File: src/rtl/audio_fx_pkg.sv
// ---------------------------------------------------------------------------
// audio_fx_pkg
// Shared types and constants for the audio effects chain sequencer.
//   SAMPLE_W / NUM_STAGES / STAGE_IDX_W : datapath and slot geometry
//   seq_state_t                         : sequencer FSM encoding
//   stage_id_t                          : effect stage identifiers
//   order_slot() / stage_onehot()       : slot-to-stage decode helpers
// ---------------------------------------------------------------------------
package audio_fx_pkg;

    localparam int SAMPLE_W        = 12;
    localparam int NUM_STAGES      = 4;
    localparam int STAGE_IDX_W     = 2;
    localparam int ORDER_W         = NUM_STAGES * STAGE_IDX_W;
    localparam int DEFAULT_TIMEOUT = 255;

    typedef enum logic [1:0] {
        IDLE   = 2'd0,
        LAUNCH = 2'd1,
        WAIT   = 2'd2,
        OUTPUT = 2'd3
    } seq_state_t;

    typedef enum logic [STAGE_IDX_W-1:0] {
        DELAY = 2'd0,
        COMP  = 2'd1,
        LIMIT = 2'd2,
        CRUSH = 2'd3
    } stage_id_t;

    typedef logic [STAGE_IDX_W-1:0]     stage_idx_t;
    typedef logic signed [SAMPLE_W-1:0] sample_t;

    // Stage index programmed into a given slot of the order word.
    function automatic stage_idx_t order_slot(input logic [ORDER_W-1:0] order,
                                              input stage_idx_t         slot);
        return order[slot*STAGE_IDX_W +: STAGE_IDX_W];
    endfunction

    function automatic logic [NUM_STAGES-1:0] stage_onehot(input stage_idx_t s);
        return NUM_STAGES'(1) << s;
    endfunction

endpackage

File: src/rtl/stage_watchdog.sv
// ---------------------------------------------------------------------------
// stage_watchdog
// Counts cycles spent waiting on one effect stage and flags expiry so the
// sequencer can bypass a stage that never reports done.
//   clock, reset : system clock, synchronous active-high reset
//   clear        : restart the count (asserted with the stage start)
//   enable       : count this cycle (asserted while waiting)
//   expired      : this enabled cycle is the TIMEOUT-th since clear
// The counter saturates at TIMEOUT so it never wraps during a long stall.
// ---------------------------------------------------------------------------
module stage_watchdog #(
    parameter int TIMEOUT = 255
) (
    input  logic clock,
    input  logic reset,
    input  logic clear,
    input  logic enable,
    output logic expired
);

    localparam int            CW       = $clog2(TIMEOUT + 1);
    localparam logic [CW-1:0] CNT_MAX  = CW'(TIMEOUT);
    localparam logic [CW-1:0] CNT_LAST = CW'(TIMEOUT - 1);

    logic [CW-1:0] count_q;
    logic [CW-1:0] count_d;

    always_comb begin
        count_d = count_q;
        if (clear) begin
            count_d = '0;
        end else if (enable && (count_q != CNT_MAX)) begin
            count_d = count_q + 1'b1;
        end
    end

    // count_q holds the number of earlier waiting cycles, so the waiting
    // cycle that brings the total to TIMEOUT is the one that expires.
    assign expired = enable && !clear && (count_q >= CNT_LAST);

    always_ff @(posedge clock) begin
        if (reset) begin
            count_q <= '0;
        end else begin
            count_q <= count_d;
        end
    end

endmodule

File: src/rtl/effects_chain_sequencer.sv
// ---------------------------------------------------------------------------
// effects_chain_sequencer
// Runs each accepted audio sample through up to four effect stages, one at
// a time, over a shared sample bus, then hands it to the AC97 path.
//   clock, reset        : system clock, synchronous active-high reset
//   playback            : samples are accepted only while high
//   new_sample_ready    : one-cycle strobe, samples_in valid
//   samples_in          : signed input sample
//   stage_enable        : per-stage enable (0 = bypass)
//   stage_order         : slot k runs stage stage_order[2k+1:2k]
//   stage_start         : one-hot, one-cycle start to a stage
//   stage_sample        : working sample broadcast to all stages
//   stage_result        : stage i result at [12i+11:12i]
//   stage_done          : per-stage result-valid strobe
//   to_ac97_data        : processed sample, held until the next one
//   sample_ready        : one-cycle strobe, to_ac97_data is new
//   overrun             : one-cycle strobe, an input sample was dropped
//   timeout_err         : sticky, a stage watchdog expired
// Build option EFFECTS_SEQ_SKID_EN: adds a one-entry skid register that
// holds one sample arriving while busy; it is accepted right after OUTPUT.
//
// state  | meaning
// IDLE   | waiting for an accepted sample (or a held skid sample)
// LAUNCH | one cycle per slot: start the slot's stage or skip it
// WAIT   | waiting for the started stage's done or watchdog expiry
// OUTPUT | present the work sample to the AC97 path for one cycle
// ---------------------------------------------------------------------------
module effects_chain_sequencer
    import audio_fx_pkg::*;
#(
    parameter int TIMEOUT = DEFAULT_TIMEOUT
) (
    input  logic                           clock,
    input  logic                           reset,
    input  logic                           playback,
    input  logic                           new_sample_ready,
    input  logic signed [SAMPLE_W-1:0]     samples_in,
    input  logic [NUM_STAGES-1:0]          stage_enable,
    input  logic [ORDER_W-1:0]             stage_order,
    output logic [NUM_STAGES-1:0]          stage_start,
    output logic signed [SAMPLE_W-1:0]     stage_sample,
    input  logic [NUM_STAGES*SAMPLE_W-1:0] stage_result,
    input  logic [NUM_STAGES-1:0]          stage_done,
    output logic signed [SAMPLE_W-1:0]     to_ac97_data,
    output logic                           sample_ready,
    output logic                           overrun,
    output logic                           timeout_err
);

    seq_state_t            state_q,       state_d;
    stage_idx_t            slot_q,        slot_d;
    sample_t               work_q,        work_d;
    sample_t               ac97_q,        ac97_d;
    logic [ORDER_W-1:0]    order_q,       order_d;
    logic [NUM_STAGES-1:0] en_q,          en_d;
    logic                  timeout_err_q, timeout_err_d;
    logic                  overrun_q,     overrun_d;
`ifdef EFFECTS_SEQ_SKID_EN
    logic                  skid_valid_q,  skid_valid_d;
    sample_t               skid_data_q,   skid_data_d;
`endif

    stage_idx_t cur_stage;
    logic       last_slot;
    logic       arrival;
    logic       wd_clear;
    logic       wd_enable;
    logic       wd_expired;

    assign cur_stage = order_slot(order_q, slot_q);
    assign last_slot = (slot_q == STAGE_IDX_W'(NUM_STAGES - 1));
    assign arrival   = playback && new_sample_ready;
    assign wd_enable = (state_q == WAIT);

    stage_watchdog #(
        .TIMEOUT (TIMEOUT)
    ) u_watchdog (
        .clock   (clock),
        .reset   (reset),
        .clear   (wd_clear),
        .enable  (wd_enable),
        .expired (wd_expired)
    );

    always_comb begin
        state_d       = state_q;
        slot_d        = slot_q;
        work_d        = work_q;
        ac97_d        = ac97_q;
        order_d       = order_q;
        en_d          = en_q;
        timeout_err_d = timeout_err_q;
        overrun_d     = 1'b0;
        stage_start   = '0;
        sample_ready  = 1'b0;
        wd_clear      = 1'b0;
`ifdef EFFECTS_SEQ_SKID_EN
        skid_valid_d  = skid_valid_q;
        skid_data_d   = skid_data_q;
`endif

        case (state_q)
            IDLE: begin
`ifdef EFFECTS_SEQ_SKID_EN
                // The held sample is older, so it goes first; a sample
                // arriving in the same cycle refills the freed skid slot.
                if (skid_valid_q && playback) begin
                    work_d       = skid_data_q;
                    order_d      = stage_order;
                    en_d         = stage_enable;
                    slot_d       = '0;
                    state_d      = LAUNCH;
                    skid_valid_d = arrival;
                    if (arrival) begin
                        skid_data_d = samples_in;
                    end
                end else if (arrival) begin
                    work_d  = samples_in;
                    order_d = stage_order;
                    en_d    = stage_enable;
                    slot_d  = '0;
                    state_d = LAUNCH;
                end
`else
                if (arrival) begin
                    work_d  = samples_in;
                    order_d = stage_order;
                    en_d    = stage_enable;
                    slot_d  = '0;
                    state_d = LAUNCH;
                end
`endif
            end

            LAUNCH: begin
                if (en_q[cur_stage]) begin
                    stage_start = stage_onehot(cur_stage);
                    wd_clear    = 1'b1;
                    state_d     = WAIT;
                end else if (last_slot) begin
                    state_d = OUTPUT;
                end else begin
                    slot_d = slot_q + 1'b1;
                end
            end

            WAIT: begin
                // done has priority over a watchdog expiry in the same cycle
                if (stage_done[cur_stage] || wd_expired) begin
                    if (stage_done[cur_stage]) begin
                        work_d = stage_result[cur_stage*SAMPLE_W +: SAMPLE_W];
                    end else begin
                        timeout_err_d = 1'b1;
                    end
                    if (last_slot) begin
                        state_d = OUTPUT;
                    end else begin
                        slot_d  = slot_q + 1'b1;
                        state_d = LAUNCH;
                    end
                end
            end

            OUTPUT: begin
                sample_ready = 1'b1;
                ac97_d       = work_q;
                state_d      = IDLE;
            end

            default: begin
                state_d = IDLE;
            end
        endcase

        if ((state_q != IDLE) && arrival) begin
`ifdef EFFECTS_SEQ_SKID_EN
            if (!skid_valid_q) begin
                skid_valid_d = 1'b1;
                skid_data_d  = samples_in;
            end else begin
                overrun_d = 1'b1;
            end
`else
            overrun_d = 1'b1;
`endif
        end
    end

    always_ff @(posedge clock) begin
        if (reset) begin
            state_q       <= IDLE;
            slot_q        <= '0;
            work_q        <= '0;
            ac97_q        <= '0;
            order_q       <= '0;
            en_q          <= '0;
            timeout_err_q <= 1'b0;
            overrun_q     <= 1'b0;
`ifdef EFFECTS_SEQ_SKID_EN
            skid_valid_q  <= 1'b0;
            skid_data_q   <= '0;
`endif
        end else begin
            state_q       <= state_d;
            slot_q        <= slot_d;
            work_q        <= work_d;
            ac97_q        <= ac97_d;
            order_q       <= order_d;
            en_q          <= en_d;
            timeout_err_q <= timeout_err_d;
            overrun_q     <= overrun_d;
`ifdef EFFECTS_SEQ_SKID_EN
            skid_valid_q  <= skid_valid_d;
            skid_data_q   <= skid_data_d;
`endif
        end
    end

    // The new sample is visible during the OUTPUT cycle itself and is then
    // held by ac97_q until the next OUTPUT.
    assign to_ac97_data = (state_q == OUTPUT) ? work_q : ac97_q;
    assign stage_sample = work_q;
    assign overrun      = overrun_q;
    assign timeout_err  = timeout_err_q;

endmodule
File: config.mk
export PLATFORM = ihp-sg13g2
export DESIGN_NAME = effects_chain_sequencer
export DESIGN_NICKNAME = d
export VERILOG_FILES = /design/src/rtl/audio_fx_pkg.sv /design/src/rtl/stage_watchdog.sv /design/src/rtl/effects_chain_sequencer.sv
export SDC_FILE = /design/constraint.sdc
export NUM_CORES = 1
export LEC_CHECK = 0
export BUFFER_PORTS_ARGS = -buffer_cell sg13g2_buf_2
export CAP_MARGIN = 20
export CORE_ASPECT_RATIO = 0.9
export CORE_UTILIZATION = 50
export CTS_BUF_LIST = sg13g2_buf_4 sg13g2_buf_8
export DETAILED_ROUTE_END_ITERATION = 8
export GPL_ROUTABILITY_DRIVEN = 0
export GPL_TIMING_DRIVEN = 0
export PLACE_DENSITY = 0.87
export SYNTH_ARGS = -nofsm -noshare
export SYNTH_HDL_FRONTEND = slang
export SYNTH_HIERARCHICAL = 1
export SYNTH_SLANG_ARGS = --single-unit
File: constraint.sdc
create_clock -name clock -period 1.96 [get_ports clock]
set_clock_uncertainty 0.05 [all_clocks]
set_input_delay 0.294 -clock clock [delete_from_list [all_inputs] [get_ports clock]]
set_output_delay 0.294 -clock clock [all_outputs]
set_load 0.005 [all_outputs]
==> results of run 1 <==
timing repair:
item	CTS	global route
pin swaps	0	0
setup buffers	0	0
endpoints found under the setup margin	5	8
gates cloned	0	0
gates resized for setup	4	3
state kept, by name (all words and copies together), names as in the netlist:
register,cells
state_q,2
order_q,8
ac97_q,12
stage_sample,12
en_q,4
overrun,1
slot_q,2
u_watchdog/count_q,8
timeout_err,1
power by group:
part	total [W]	internal (W)	switching [W]
registers	0.00143	0.00142	0.0000160
logic	0.000235	0.000130	0.000105
clock network	0.000407	0.000179	0.000228
critical path, delay by kind of cell (launching register included):
family | cells | cell delay [ns]
buffers and inverters | 5 | 0.64
and+or+nand+nor | 1 | 0.13
muxes | 1 | 0.24
DFF | 1 | 0.23
final timing paths:
check | startpoint | to | slack [ns] | depth (start not counted)
max | slot_q[0] | stage_start[2] | 0.13 | 7
min | stage_order[4] | order_q[4] | 0.18 | 3
max reg2reg | slot_q[0] | slot_q[0] | 0.14 | 10
min reg2reg | en_q[1] | en_q[1] | 0.25 | 2
layer usage:
layer   part of all wire  vias up  track usage
Metal1                 -     1350            -
Metal4             0.043        2     0.004414
Metal2              0.54     1177       0.2337
Metal5           0.00098        -            0
Metal3              0.42       73       0.1369
cells in the mapped netlist:
| master | n |
|---|---|
| nand2_1 | 35 |
| buf_4 | 2 |
| tiehi | 2 |
| buf_8 | 3 |
| dfrbpq_1 | 50 |
| a21o_1 | 1 |
| and3_1 | 3 |
| buf_16 | 1 |
| nor2_1 | 10 |
| inv_1 | 7 |
| nor3_1 | 13 |
| o21ai_1 | 18 |
| and2_1 | 8 |
| nand2b_1 | 4 |
| nand4_1 | 1 |
| and4_1 | 3 |
| buf_2 | 1 |
| a22oi_1 | 1 |
| a21oi_1 | 45 |
| nor2b_1 | 23 |
| buf_1 | 12 |
| mux2_1 | 13 |
| or2_1 | 1 |
| mux4_1 | 16 |
| nand3_1 | 4 |
cell families (layout without fill, tap and decap cells):
| family | count (synthesis) | after routing | synth area share |
|---|---|---|---|
| other cells | 2 | 50 | 0.002855 |
| buf+inv | 26 | 165 | 0.05496 |
| simple gates | 105 | 105 | 0.1770 |
| compound gates | 65 | 65 | 0.1171 |
| flops | 50 | 50 | 0.4818 |
| mux | 29 | 29 | 0.1663 |
layout make-up:
type / instances / share of cell area
Clock buffer: 9 / 0.01947
Tie cell: 50 / 0.05408
Timing Repair Buffer: 124 / 0.1650
Sequential cell: 50 / 0.3653
Clock inverter: 6 / 0.004867
Multi-Input combinational cell: 199 / 0.3494
Buffer: 19 / 0.03624
Inverter: 7 / 0.005679
per-stage QoR:
step	hold slack [ns]	setup slack [ns]	setup TNS, ns
after floorplan	0.2272	0.3012	0
after global placement	0.2372	0.07481	0
after detailed placement	0.2385	-0.02498	-0.02498
after CTS	0.1662	0.008786	0
after global routing	0.1516	-0.001462	-0.001462
final	0.1790	0.1266	0
==> metrics.md, run 1 <==
| Metric | Value |
|---|---|
| CP endpoint kind | output port |
| Arrival time worst endpoint | roughly 1.5 ns |
| Most used cell, CP | buf_2 |
| Post-placement cell area | 6539 um2 |
| Pre-Repair DR Iteration Count | 4 |
| Period Utilization, post-route | 0.9354 |
| Pins over their fanout limit | 0 |
| Metal3 WL post-DR | ~5.1 mm |
| Crit-path max FO | 8 |
| Routed WL | approximately 12 mm |
| Max Slew Vio Count | 0 |
| Metal2 wire length | 6.549 mm |
| Core area | approximately 9600 um2 |
| Max-Cap Viols | 0 |
| Die area | roughly 18000 um2 |
| FMAX | approximately 550 MHz |
| Commonest non-fill, non-tap cell in the layout | buf_2 |
| Setup violations, final | 0 |
| Share of the synthesized area in the top cell type | 0.4818 |
| Design Power | ~0.0021 W |
| Final hold viol count | 0 |
| Multi-input logic area | about 2300 um2 |
| Iter 0 DRT Violations | 178 |
| Leak pwr | ~220 nW |
| Register area | roughly 2500 um2 |
| Post-route insts no fill | about 460 |
| Reg clk slew, reported paths | ~0.050 ns |
| Fin area | about 6700 um2 |
| Area Overhead vs Synth | 31.98% |
| Final net count | 540 |
| Vias in the first global route | ~2700 |
| Via Count | around 2600 |
| Max clock buf depth | 2 |
| Post-route antenna net violation count | 0 |
| Global-route wire length before repair | 18.66 mm |
| Detailed placer's ending HPWL | 10.16 mm |
| Initial core utilization | 0.5307 |
| Drt via density | ~5.6 |
| Share of layout cells above drive strength 1 | 0.2866 |
| Tap cells | 0 |
| Port buffer count | 110 |
| Number of buffers created by CTS | 9 |
| Hold Path Class | in -> reg |
| Ys Warns | 4 |
| Startpoint Class | flop |
| Rows | 24 |
| Wire per inst | between 20 and 30 um |
| Synth Cell Area | between 5000 and 6000 um2 |
| Pwr dens | around 310 nW/um2 |
| Most frequent cells in the layout | buf_2, tiehi, dfrbpq_1 |
| WP data required | roughly 1.6 ns |
| Clock insertion delay at the later pin of the skew report | roughly 0.23 ns |
| Number of fill cells | about 470 |
| Syn Area/Cell | about 18 um2 |
| Worst vdd ir | 2.826 mV |
| DRC errors left | 0 |
| TritonCTS clock tree | done |
| WS Path Type | reg -> out |
| Status | finished clean |
| Core Util, Final | 0.7004 |
| H-tree depth | 3 |
| WL Metal4 | 527 um |
| #FFs+latches synth | 50 |
| Largest cells by area after synthesis | dfrbpq_1, mux4_1, a21oi_1 |
| Initial antenna violation count | 0 |
| Largest net degree at the start of global routing | 9 |
| CP cell instances | mux4_1, buf_8, buf_1, buf_2, inv_1, nor3_1, buf_2 |
| CTS Hold Buffers Added | 0 |
| Crit-path slowest cell | mux4_1 |
| Overflow left after global routing | 0 |
| Seq/Total Area, Yosys | 0.4818 |
| I/O pin cnt | 111 |
| Cells after Synth | around 280 |
| Die height | ~130 um |
| Worst-Margin Slew | between 0.3 and 0.4 ns |
| Die Wd | 141.3 um |
| Clk root buf | buf_4 |
| Relative slew slack | 0.8615 |
| Placed insts | 450 |
| Sink Count | 50 |
| N_diodes | 0 |
| Largest area contributor in the netlist | dfrbpq_1 |
| CP max stage delay | between 0.2 and 0.25 ns |
| Library cells used by synthesis | 25 |
| GRT Util Overall | 0.09113 |
| Min cycle time layout | between 1.5 and 2 ns |
No activity file was read; power rests on OpenSTA's default activity.
==> run 2, diff against run 1 <==
--- a/config.mk
+++ b/config.mk
@@ -8,6 +8,7 @@
 export BUFFER_PORTS_ARGS = -buffer_cell sg13g2_buf_2
 export CAP_MARGIN = 20
 export CORE_ASPECT_RATIO = 0.9
+export CORE_MARGIN = 17
 export CORE_UTILIZATION = 50
 export CTS_BUF_LIST = sg13g2_buf_4 sg13g2_buf_8
 export DETAILED_ROUTE_END_ITERATION = 8
==> constraint.sdc (replaced) <==
create_clock -name clock -period 1.96 [get_ports clock]
set_clock_uncertainty 0.05 [all_clocks]
set_input_delay 0.098 -clock clock [delete_from_list [all_inputs] [get_ports clock]]
set_output_delay 0.098 -clock clock [all_outputs]
set_load 0.005 [all_outputs]
==> metrics.md, run 2 (synthesis gave the netlist of run 1 again) <==
| Metric | Value |
|---|---|
| Die height | 129.7 um (was 130.7 um) |
| Tap cells | 0 (unchanged) |
| Global-route wire length before repair | 19.33 mm (was 18.66 mm) |
| Drt via density | 5.488 (was 5.608) |
| Period Utilization, post-route | 0.9216 (was 0.9354) |
| Final hold viol count | 0 (unchanged) |
| Status | finished clean (unchanged) |
| Port buffer count | 110 (unchanged) |
| Flop2flop setup slack | 0.15 ns (was 0.14 ns) |
| GRT Util Overall | 0.09555 (was 0.09113) |
| I/O pin cnt | 111 (unchanged) |
| Post-route antenna net violation count | 0 (unchanged) |
| Min cycle time layout | 1.806 ns (was 1.833 ns) |
| Design Power | 0.002086 W (was 0.002074 W) |
| Top sig layer | Metal4 (was Metal5) |
| Iter 0 DRT Violations | 226 (was 178) |
| WP data required | 2.03 ns (was 1.62 ns) |
| Reg clk slew, reported paths | 0.05 ns (about the same) |
| Number of fill cells | 442 (was 474) |
| Number of buffers created by CTS | 9 (unchanged) |
| Dpl ws | 0.06292 ns (was -0.02498 ns) |
| Share of layout cells above drive strength 1 | 0.2704 (was 0.2866) |
| Arrival time worst endpoint | 1.88 ns (was 1.49 ns) |
| Commonest non-fill, non-tap cell in the layout | buf_2 (unchanged) |
| H-tree depth | 3 (unchanged) |
| Via Count | 2618 (was 2602) |
| Metal3 WL post-DR | 4.919 mm (was 5.110 mm) |
| Worst-Margin Slew | 0.3434 ns (was 0.3473 ns) |
| Core Util, Final | 0.7208 (was 0.7004) |
| Die Wd | 140.3 um (was 141.3 um) |
| Initial antenna violation count | 0 (unchanged) |
| CP endpoint kind | flop (was output port) |
| DRC errors left | 0 (unchanged) |
| Pwr dens | 302.0 nW/um2 (was 309.2 nW/um2) |
| Clock insertion delay at the later pin of the skew report | 0.23 ns (about the same) |
| Vias in the first global route | 2741 (was 2746) |
| Unrepaired setup endpoints after global routing | false |
| Startpoint Class | flop (unchanged) |
| Relative slew slack | 0.8631 (was 0.8615) |
| Setup violations, final | 0 (unchanged) |
| Max Slew Vio Count | 0 (unchanged) |
| Setup TNS Final | 0 ns (unchanged) |
| Sink Count | 50 (unchanged) |
| Clk root buf | buf_4 (unchanged) |
| Wire per inst | 26.68 um (was 26.29 um) |
| Post-route insts no fill | 477 (was 464) |
| Most frequent cells in the layout | buf_2, tiehi, dfrbpq_1 (unchanged) |
| Core area | 9580 um2 (unchanged) |
| Worst setup margin | 0.1537 ns (was 0.1266 ns) |
| Routed WL | 12.72 mm (was 12.20 mm) |
| Crit-path max FO | 8 (unchanged) |
| Hold Path Class | in -> reg (unchanged) |
| Max-Cap Viols | 0 (unchanged) |
| Overflow left after global routing | 0 (unchanged) |
| Pins over their fanout limit | 0 (unchanged) |
| Rows | 24 (unchanged) |
| Final net count | 553 (was 540) |
| Worst vdd ir | 4.168 mV (was 2.826 mV) |
| Placed insts | 450 (unchanged) |
| Largest net degree at the start of global routing | 9 (unchanged) |
| FMAX | 553.6 MHz (was 545.4 MHz) |
| TritonCTS clock tree | done (unchanged) |
| Leak pwr | 209.5 nW (was 216.8 nW) |
| Area Overhead vs Synth | 35.83% (was 31.98%) |
| WS Path Type | reg -> reg (was reg -> out) |
| Max clock buf depth | 2 (unchanged) |
| Pre-Repair DR Iteration Count | 4 (unchanged) |
| Initial core utilization | 0.5307 (unchanged) |
| N_diodes | 0 (unchanged) |
| Detailed placer's ending HPWL | 10.32 mm (was 10.16 mm) |
| Metal2 wire length | 7.449 mm (was 6.549 mm) |
| WL Metal4 | 355 um (was 527 um) |
| Die area | 18190 um2 (was 18460 um2) |
==> run 2: cell count changes in the layout (fill, tap and decap cells not counted) <==
cell and delta:
buf_1 +5, buf_2 -4, dlygate4sd3_1 +12
==> run 2: final timing paths <==
check | from | cells after the start | endpoint
worst min register to register | order_q[0] | 2 | order_q[0]
worst max-delay path | slot_q[0] | 10 | slot_q[0]
worst max register to register | slot_q[0] | 10 | slot_q[0]
worst min-delay path | reset | 4 | u_watchdog/count_q[3]
==> run 2: cell type report <==
| type | count | area (um2) | share of cell area |
|---|---|---|---|
| Sequential cell | 50 | 2451 | 0.3550 |
| Multi-Input combinational cell | 199 | 2344 | 0.3395 |
| Timing Repair Buffer | 137 | 1305 | 0.1889 |
| Tie cell | 50 | 362.9 | 0.05255 |
| Buffer | 19 | 241.3 | 0.03494 |
| Clock buffer | 9 | 130.6 | 0.01892 |
| Inverter | 7 | 38.10 | 0.005518 |
| Clock inverter | 6 | 32.66 | 0.004729 |
==> run 2: repair_timing <==
action	4_1_cts	5_1_grt
setup buffers	0	0
hold endpoints to repair	12	0
endpoints found under the setup margin	0	4
resized for setup	0	3
hold buffers	12	0
==> run 2: power breakdown <==
part | switching [W] | internal (W)
sequential | 0.0000166 | 0.00142
clock | 0.000223 | 0.000178
combinational | 0.000109 | 0.000143
total | 0.000348 | 0.00174
==> run 2: critical path, cell delays in order, from the launching register on <==
cell and delay (ns):
dfrbpq_2 0.25, mux4_1 0.25, buf_4 0.12, mux4_1 0.24, nand2_2 0.10, inv_1 0.08
nor3_1 0.06, nand2b_1 0.12, o21ai_1 0.10, and2_1 0.15, mux2_1 0.17
==> run 2: through the flow <==
step,area [um2],hold slack [ns]
2_1_floorplan,5432,0.1538
3_3_place_gp,6430,0.2187
3_5_place_dp,6539,0.2240
4_1_cts,6898,0.002072
5_1_grt,6906,0.001680
6_report,6906,0.02246
==> run 2: per-layer routing <==
layer | up-vias | track usage
Metal1 | 1379 | -
Metal2 | 1184 | 0.2589
Metal3 | 55 | 0.1339
Metal4 | 0 | 0.003223
Metal5 | - | 0
==> run 3, diff against run 2 <==
--- a/config.mk
+++ b/config.mk
@@ -9,12 +9,13 @@
 export CAP_MARGIN = 20
 export CORE_ASPECT_RATIO = 0.9
 export CORE_MARGIN = 17
-export CORE_UTILIZATION = 50
+export CORE_UTILIZATION = 28
 export CTS_BUF_LIST = sg13g2_buf_4 sg13g2_buf_8
 export DETAILED_ROUTE_END_ITERATION = 8
 export GPL_ROUTABILITY_DRIVEN = 0
 export GPL_TIMING_DRIVEN = 0
-export PLACE_DENSITY = 0.87
+export PLACE_DENSITY = 0.56
+export REMOVE_ABC_BUFFERS = 1
 export SYNTH_ARGS = -nofsm -noshare
 export SYNTH_HDL_FRONTEND = slang
 export SYNTH_HIERARCHICAL = 1
==> metrics.md, run 3 (synthesis gave the netlist of run 1 again) <==
| Metric | Value |
|---|---|
| Min-delay src | reset (unchanged) |
| Area Overhead vs Synth | 31.16% (was 35.83%) |
| Max Slew Vio Count | 0 (unchanged) |
| Most frequent cells in the layout | buf_2, tiehi, dfrbpq_1 (unchanged) |
| Max-Cap Viols | 0 (unchanged) |
| WP data required | 1.97 ns (was 2.03 ns) |
| CP endpoint kind | flop (unchanged) |
| Die Wd | 176.0 um (was 140.3 um) |
| Period Utilization, post-route | 0.9243 (was 0.9216) |
| Relative slew slack | 0.8685 (was 0.8631) |
| Worst reg2reg path depth | 10 (unchanged) |
| Post-placement cell area | 6378 um2 (was 6539 um2) |
| DRC errors left | 0 (unchanged) |
| Vias in the first global route | 2574 (was 2741) |
| Final net count | 536 (was 553) |
| GRT Util Overall | 0.05793 (was 0.09555) |
| I/O pin cnt | 111 (unchanged) |
| Detailed placer's ending HPWL | 10.13 mm (was 10.32 mm) |
| Final hold viol count | 0 (unchanged) |
| Number of fill cells | 1157 (was 442) |
| Routed WL | 12.39 mm (was 12.72 mm) |
| Leak pwr | 713.9 nW (was 209.5 nW) |
| Die height | 161.8 um (was 129.7 um) |
| Global-route wire length before repair | 18.33 mm (was 19.33 mm) |
| Fin area | 6668 um2 (was 6906 um2) |
| Via Count | 2429 (was 2618) |
| Flop2flop setup slack | 0.15 ns (about the same) |
| Setup violations, final | 0 (unchanged) |
| Initial core utilization | 0.2878 (was 0.5307) |
| Dpl ws | -0.3330 ns (was 0.06292 ns) |
| Crit-path max FO | 8 (unchanged) |
| Multi-input logic area | 2344 um2 (unchanged) |
| Startpoint Class | flop (unchanged) |
| Pwr dens | 340.5 nW/um2 (was 302.0 nW/um2) |
| Wire per inst | 26.93 um (was 26.68 um) |
| TritonCTS clock tree | done (unchanged) |
| Pre-Repair DR Iteration Count | 5 (was 4) |
| N_diodes | 0 (unchanged) |
| Worst setup margin | 0.1484 ns (was 0.1537 ns) |
| Min cycle time layout | 1.812 ns (was 1.806 ns) |
| Crit path launch | slot_q[0] (unchanged) |
| Clock insertion delay at the later pin of the skew report | 0.17 ns (was 0.23 ns) |
| Number of buffers created by CTS | 9 (unchanged) |
| WS Path Type | reg -> reg (unchanged) |
| Reg clk slew, reported paths | 0.03 ns (was 0.05 ns) |
| Largest net degree at the start of global routing | 9 (unchanged) |
| Worst vdd ir | 3.162 mV (was 4.168 mV) |
| Post-route antenna net violation count | 0 (unchanged) |
| Initial antenna violation count | 0 (unchanged) |
| Worst-Margin Slew | 0.3297 ns (was 0.3434 ns) |
| Hold Path Class | in -> reg (unchanged) |
| Worst Hold Path Cells | 2 (was 4) |
| Rows | 33 (was 24) |
| Commonest non-fill, non-tap cell in the layout | buf_2 (unchanged) |
| Unrepaired setup endpoints after global routing | false (unchanged) |
| Clk root buf | buf_8 (was buf_4) |
| Core area | 17660 um2 (was 9580 um2) |
| Setup TNS Final | 0 ns (unchanged) |
| Placed insts | 442 (was 450) |
| Post-route insts no fill | 460 (was 477) |
| Share of layout cells above drive strength 1 | 0.2717 (was 0.2704) |
| FMAX | 552.0 MHz (was 553.6 MHz) |
| R2r startpoint | slot_q[0] (unchanged) |
| Arrival time worst endpoint | 1.82 ns (was 1.88 ns) |
| Status | finished clean (unchanged) |
| H-tree depth | 3 (unchanged) |
| Die area | 28490 um2 (was 18190 um2) |
| Iter 0 DRT Violations | 92 (was 226) |
| Sink Count | 50 (unchanged) |
| Max clock buf depth | 2 (unchanged) |
| CTS Hold Buffers Added | 0 (was 12) |
| Pins over their fanout limit | 0 (unchanged) |
| Overflow left after global routing | 0 (unchanged) |
| Port buffer count | 110 (unchanged) |
| Drt via density | 5.280 (was 5.488) |
| Tap cells | 0 (unchanged) |
| Final hold slack | 0.01082 ns (was 0.02246 ns) |
| Register area | 2451 um2 (unchanged) |
==> run 3: changes by cell type in the layout (fill, tap and decap cells not counted) <==
cell           before  now
buf_4              11    2
dlygate4sd3_1      12    0
buf_16              1    0
buf_1              26   25
buf_8               3    9
==> run 3: final timing paths <==
path                    end
setup / recovery  slot_q[0]
hold / removal    ac97_q[9]
setup reg to reg  slot_q[0]
hold reg to reg     en_q[1]
==> run 3: repair_timing <==
action | CTS | global route
gates resized for setup | 6 | 2
gates cloned | 0 | 0
setup buffers | 2 | 1
endpoints found under the setup margin | 27 | 5
==> run 3: worst max-delay path, stage by stage (launching register included) <==
cell and delay [ns]:
dfrbpq_2 0.24, mux4_1 0.27, buf_4 0.13, mux4_1 0.25, nand2_2 0.11, inv_1 0.08
nor3_1 0.06, nand2b_1 0.10, o21ai_1 0.10, and2_1 0.14, mux2_1 0.17
==> run 3: where the power goes <==
group	internal [W]	switching, W	total, W
Combinational	0.000122	0.000100	0.000222
Sequential	0.00142	0.0000157	0.00144
Clock	0.000347	0.000262	0.000610
==> run 3: routing by layer <==
layer / global-route usage / wire length, um
Metal2: 0.1494 / 7005
Metal3: 0.08846 / 5132
Metal4: 0.001115 / 197
Metal5: 0 / 50
==> run 3: cell type report <==
cell class	count	area share
multi-input combinational	199	0.3516
tie	50	0.05442
sequential	50	0.3676
clock inverter	6	0.004898
timing repair buffer	139	0.1839
inverter	7	0.005714
clock buffer	9	0.03184
==> run 3: through the flow <==
step                power, W    util
floorplan           0.001560       -
global placement    0.001658  0.3504
detailed placement  0.001671  0.3611
CTS                 0.002294  0.3765
global route        0.002353  0.3775
finish              0.002270  0.3775
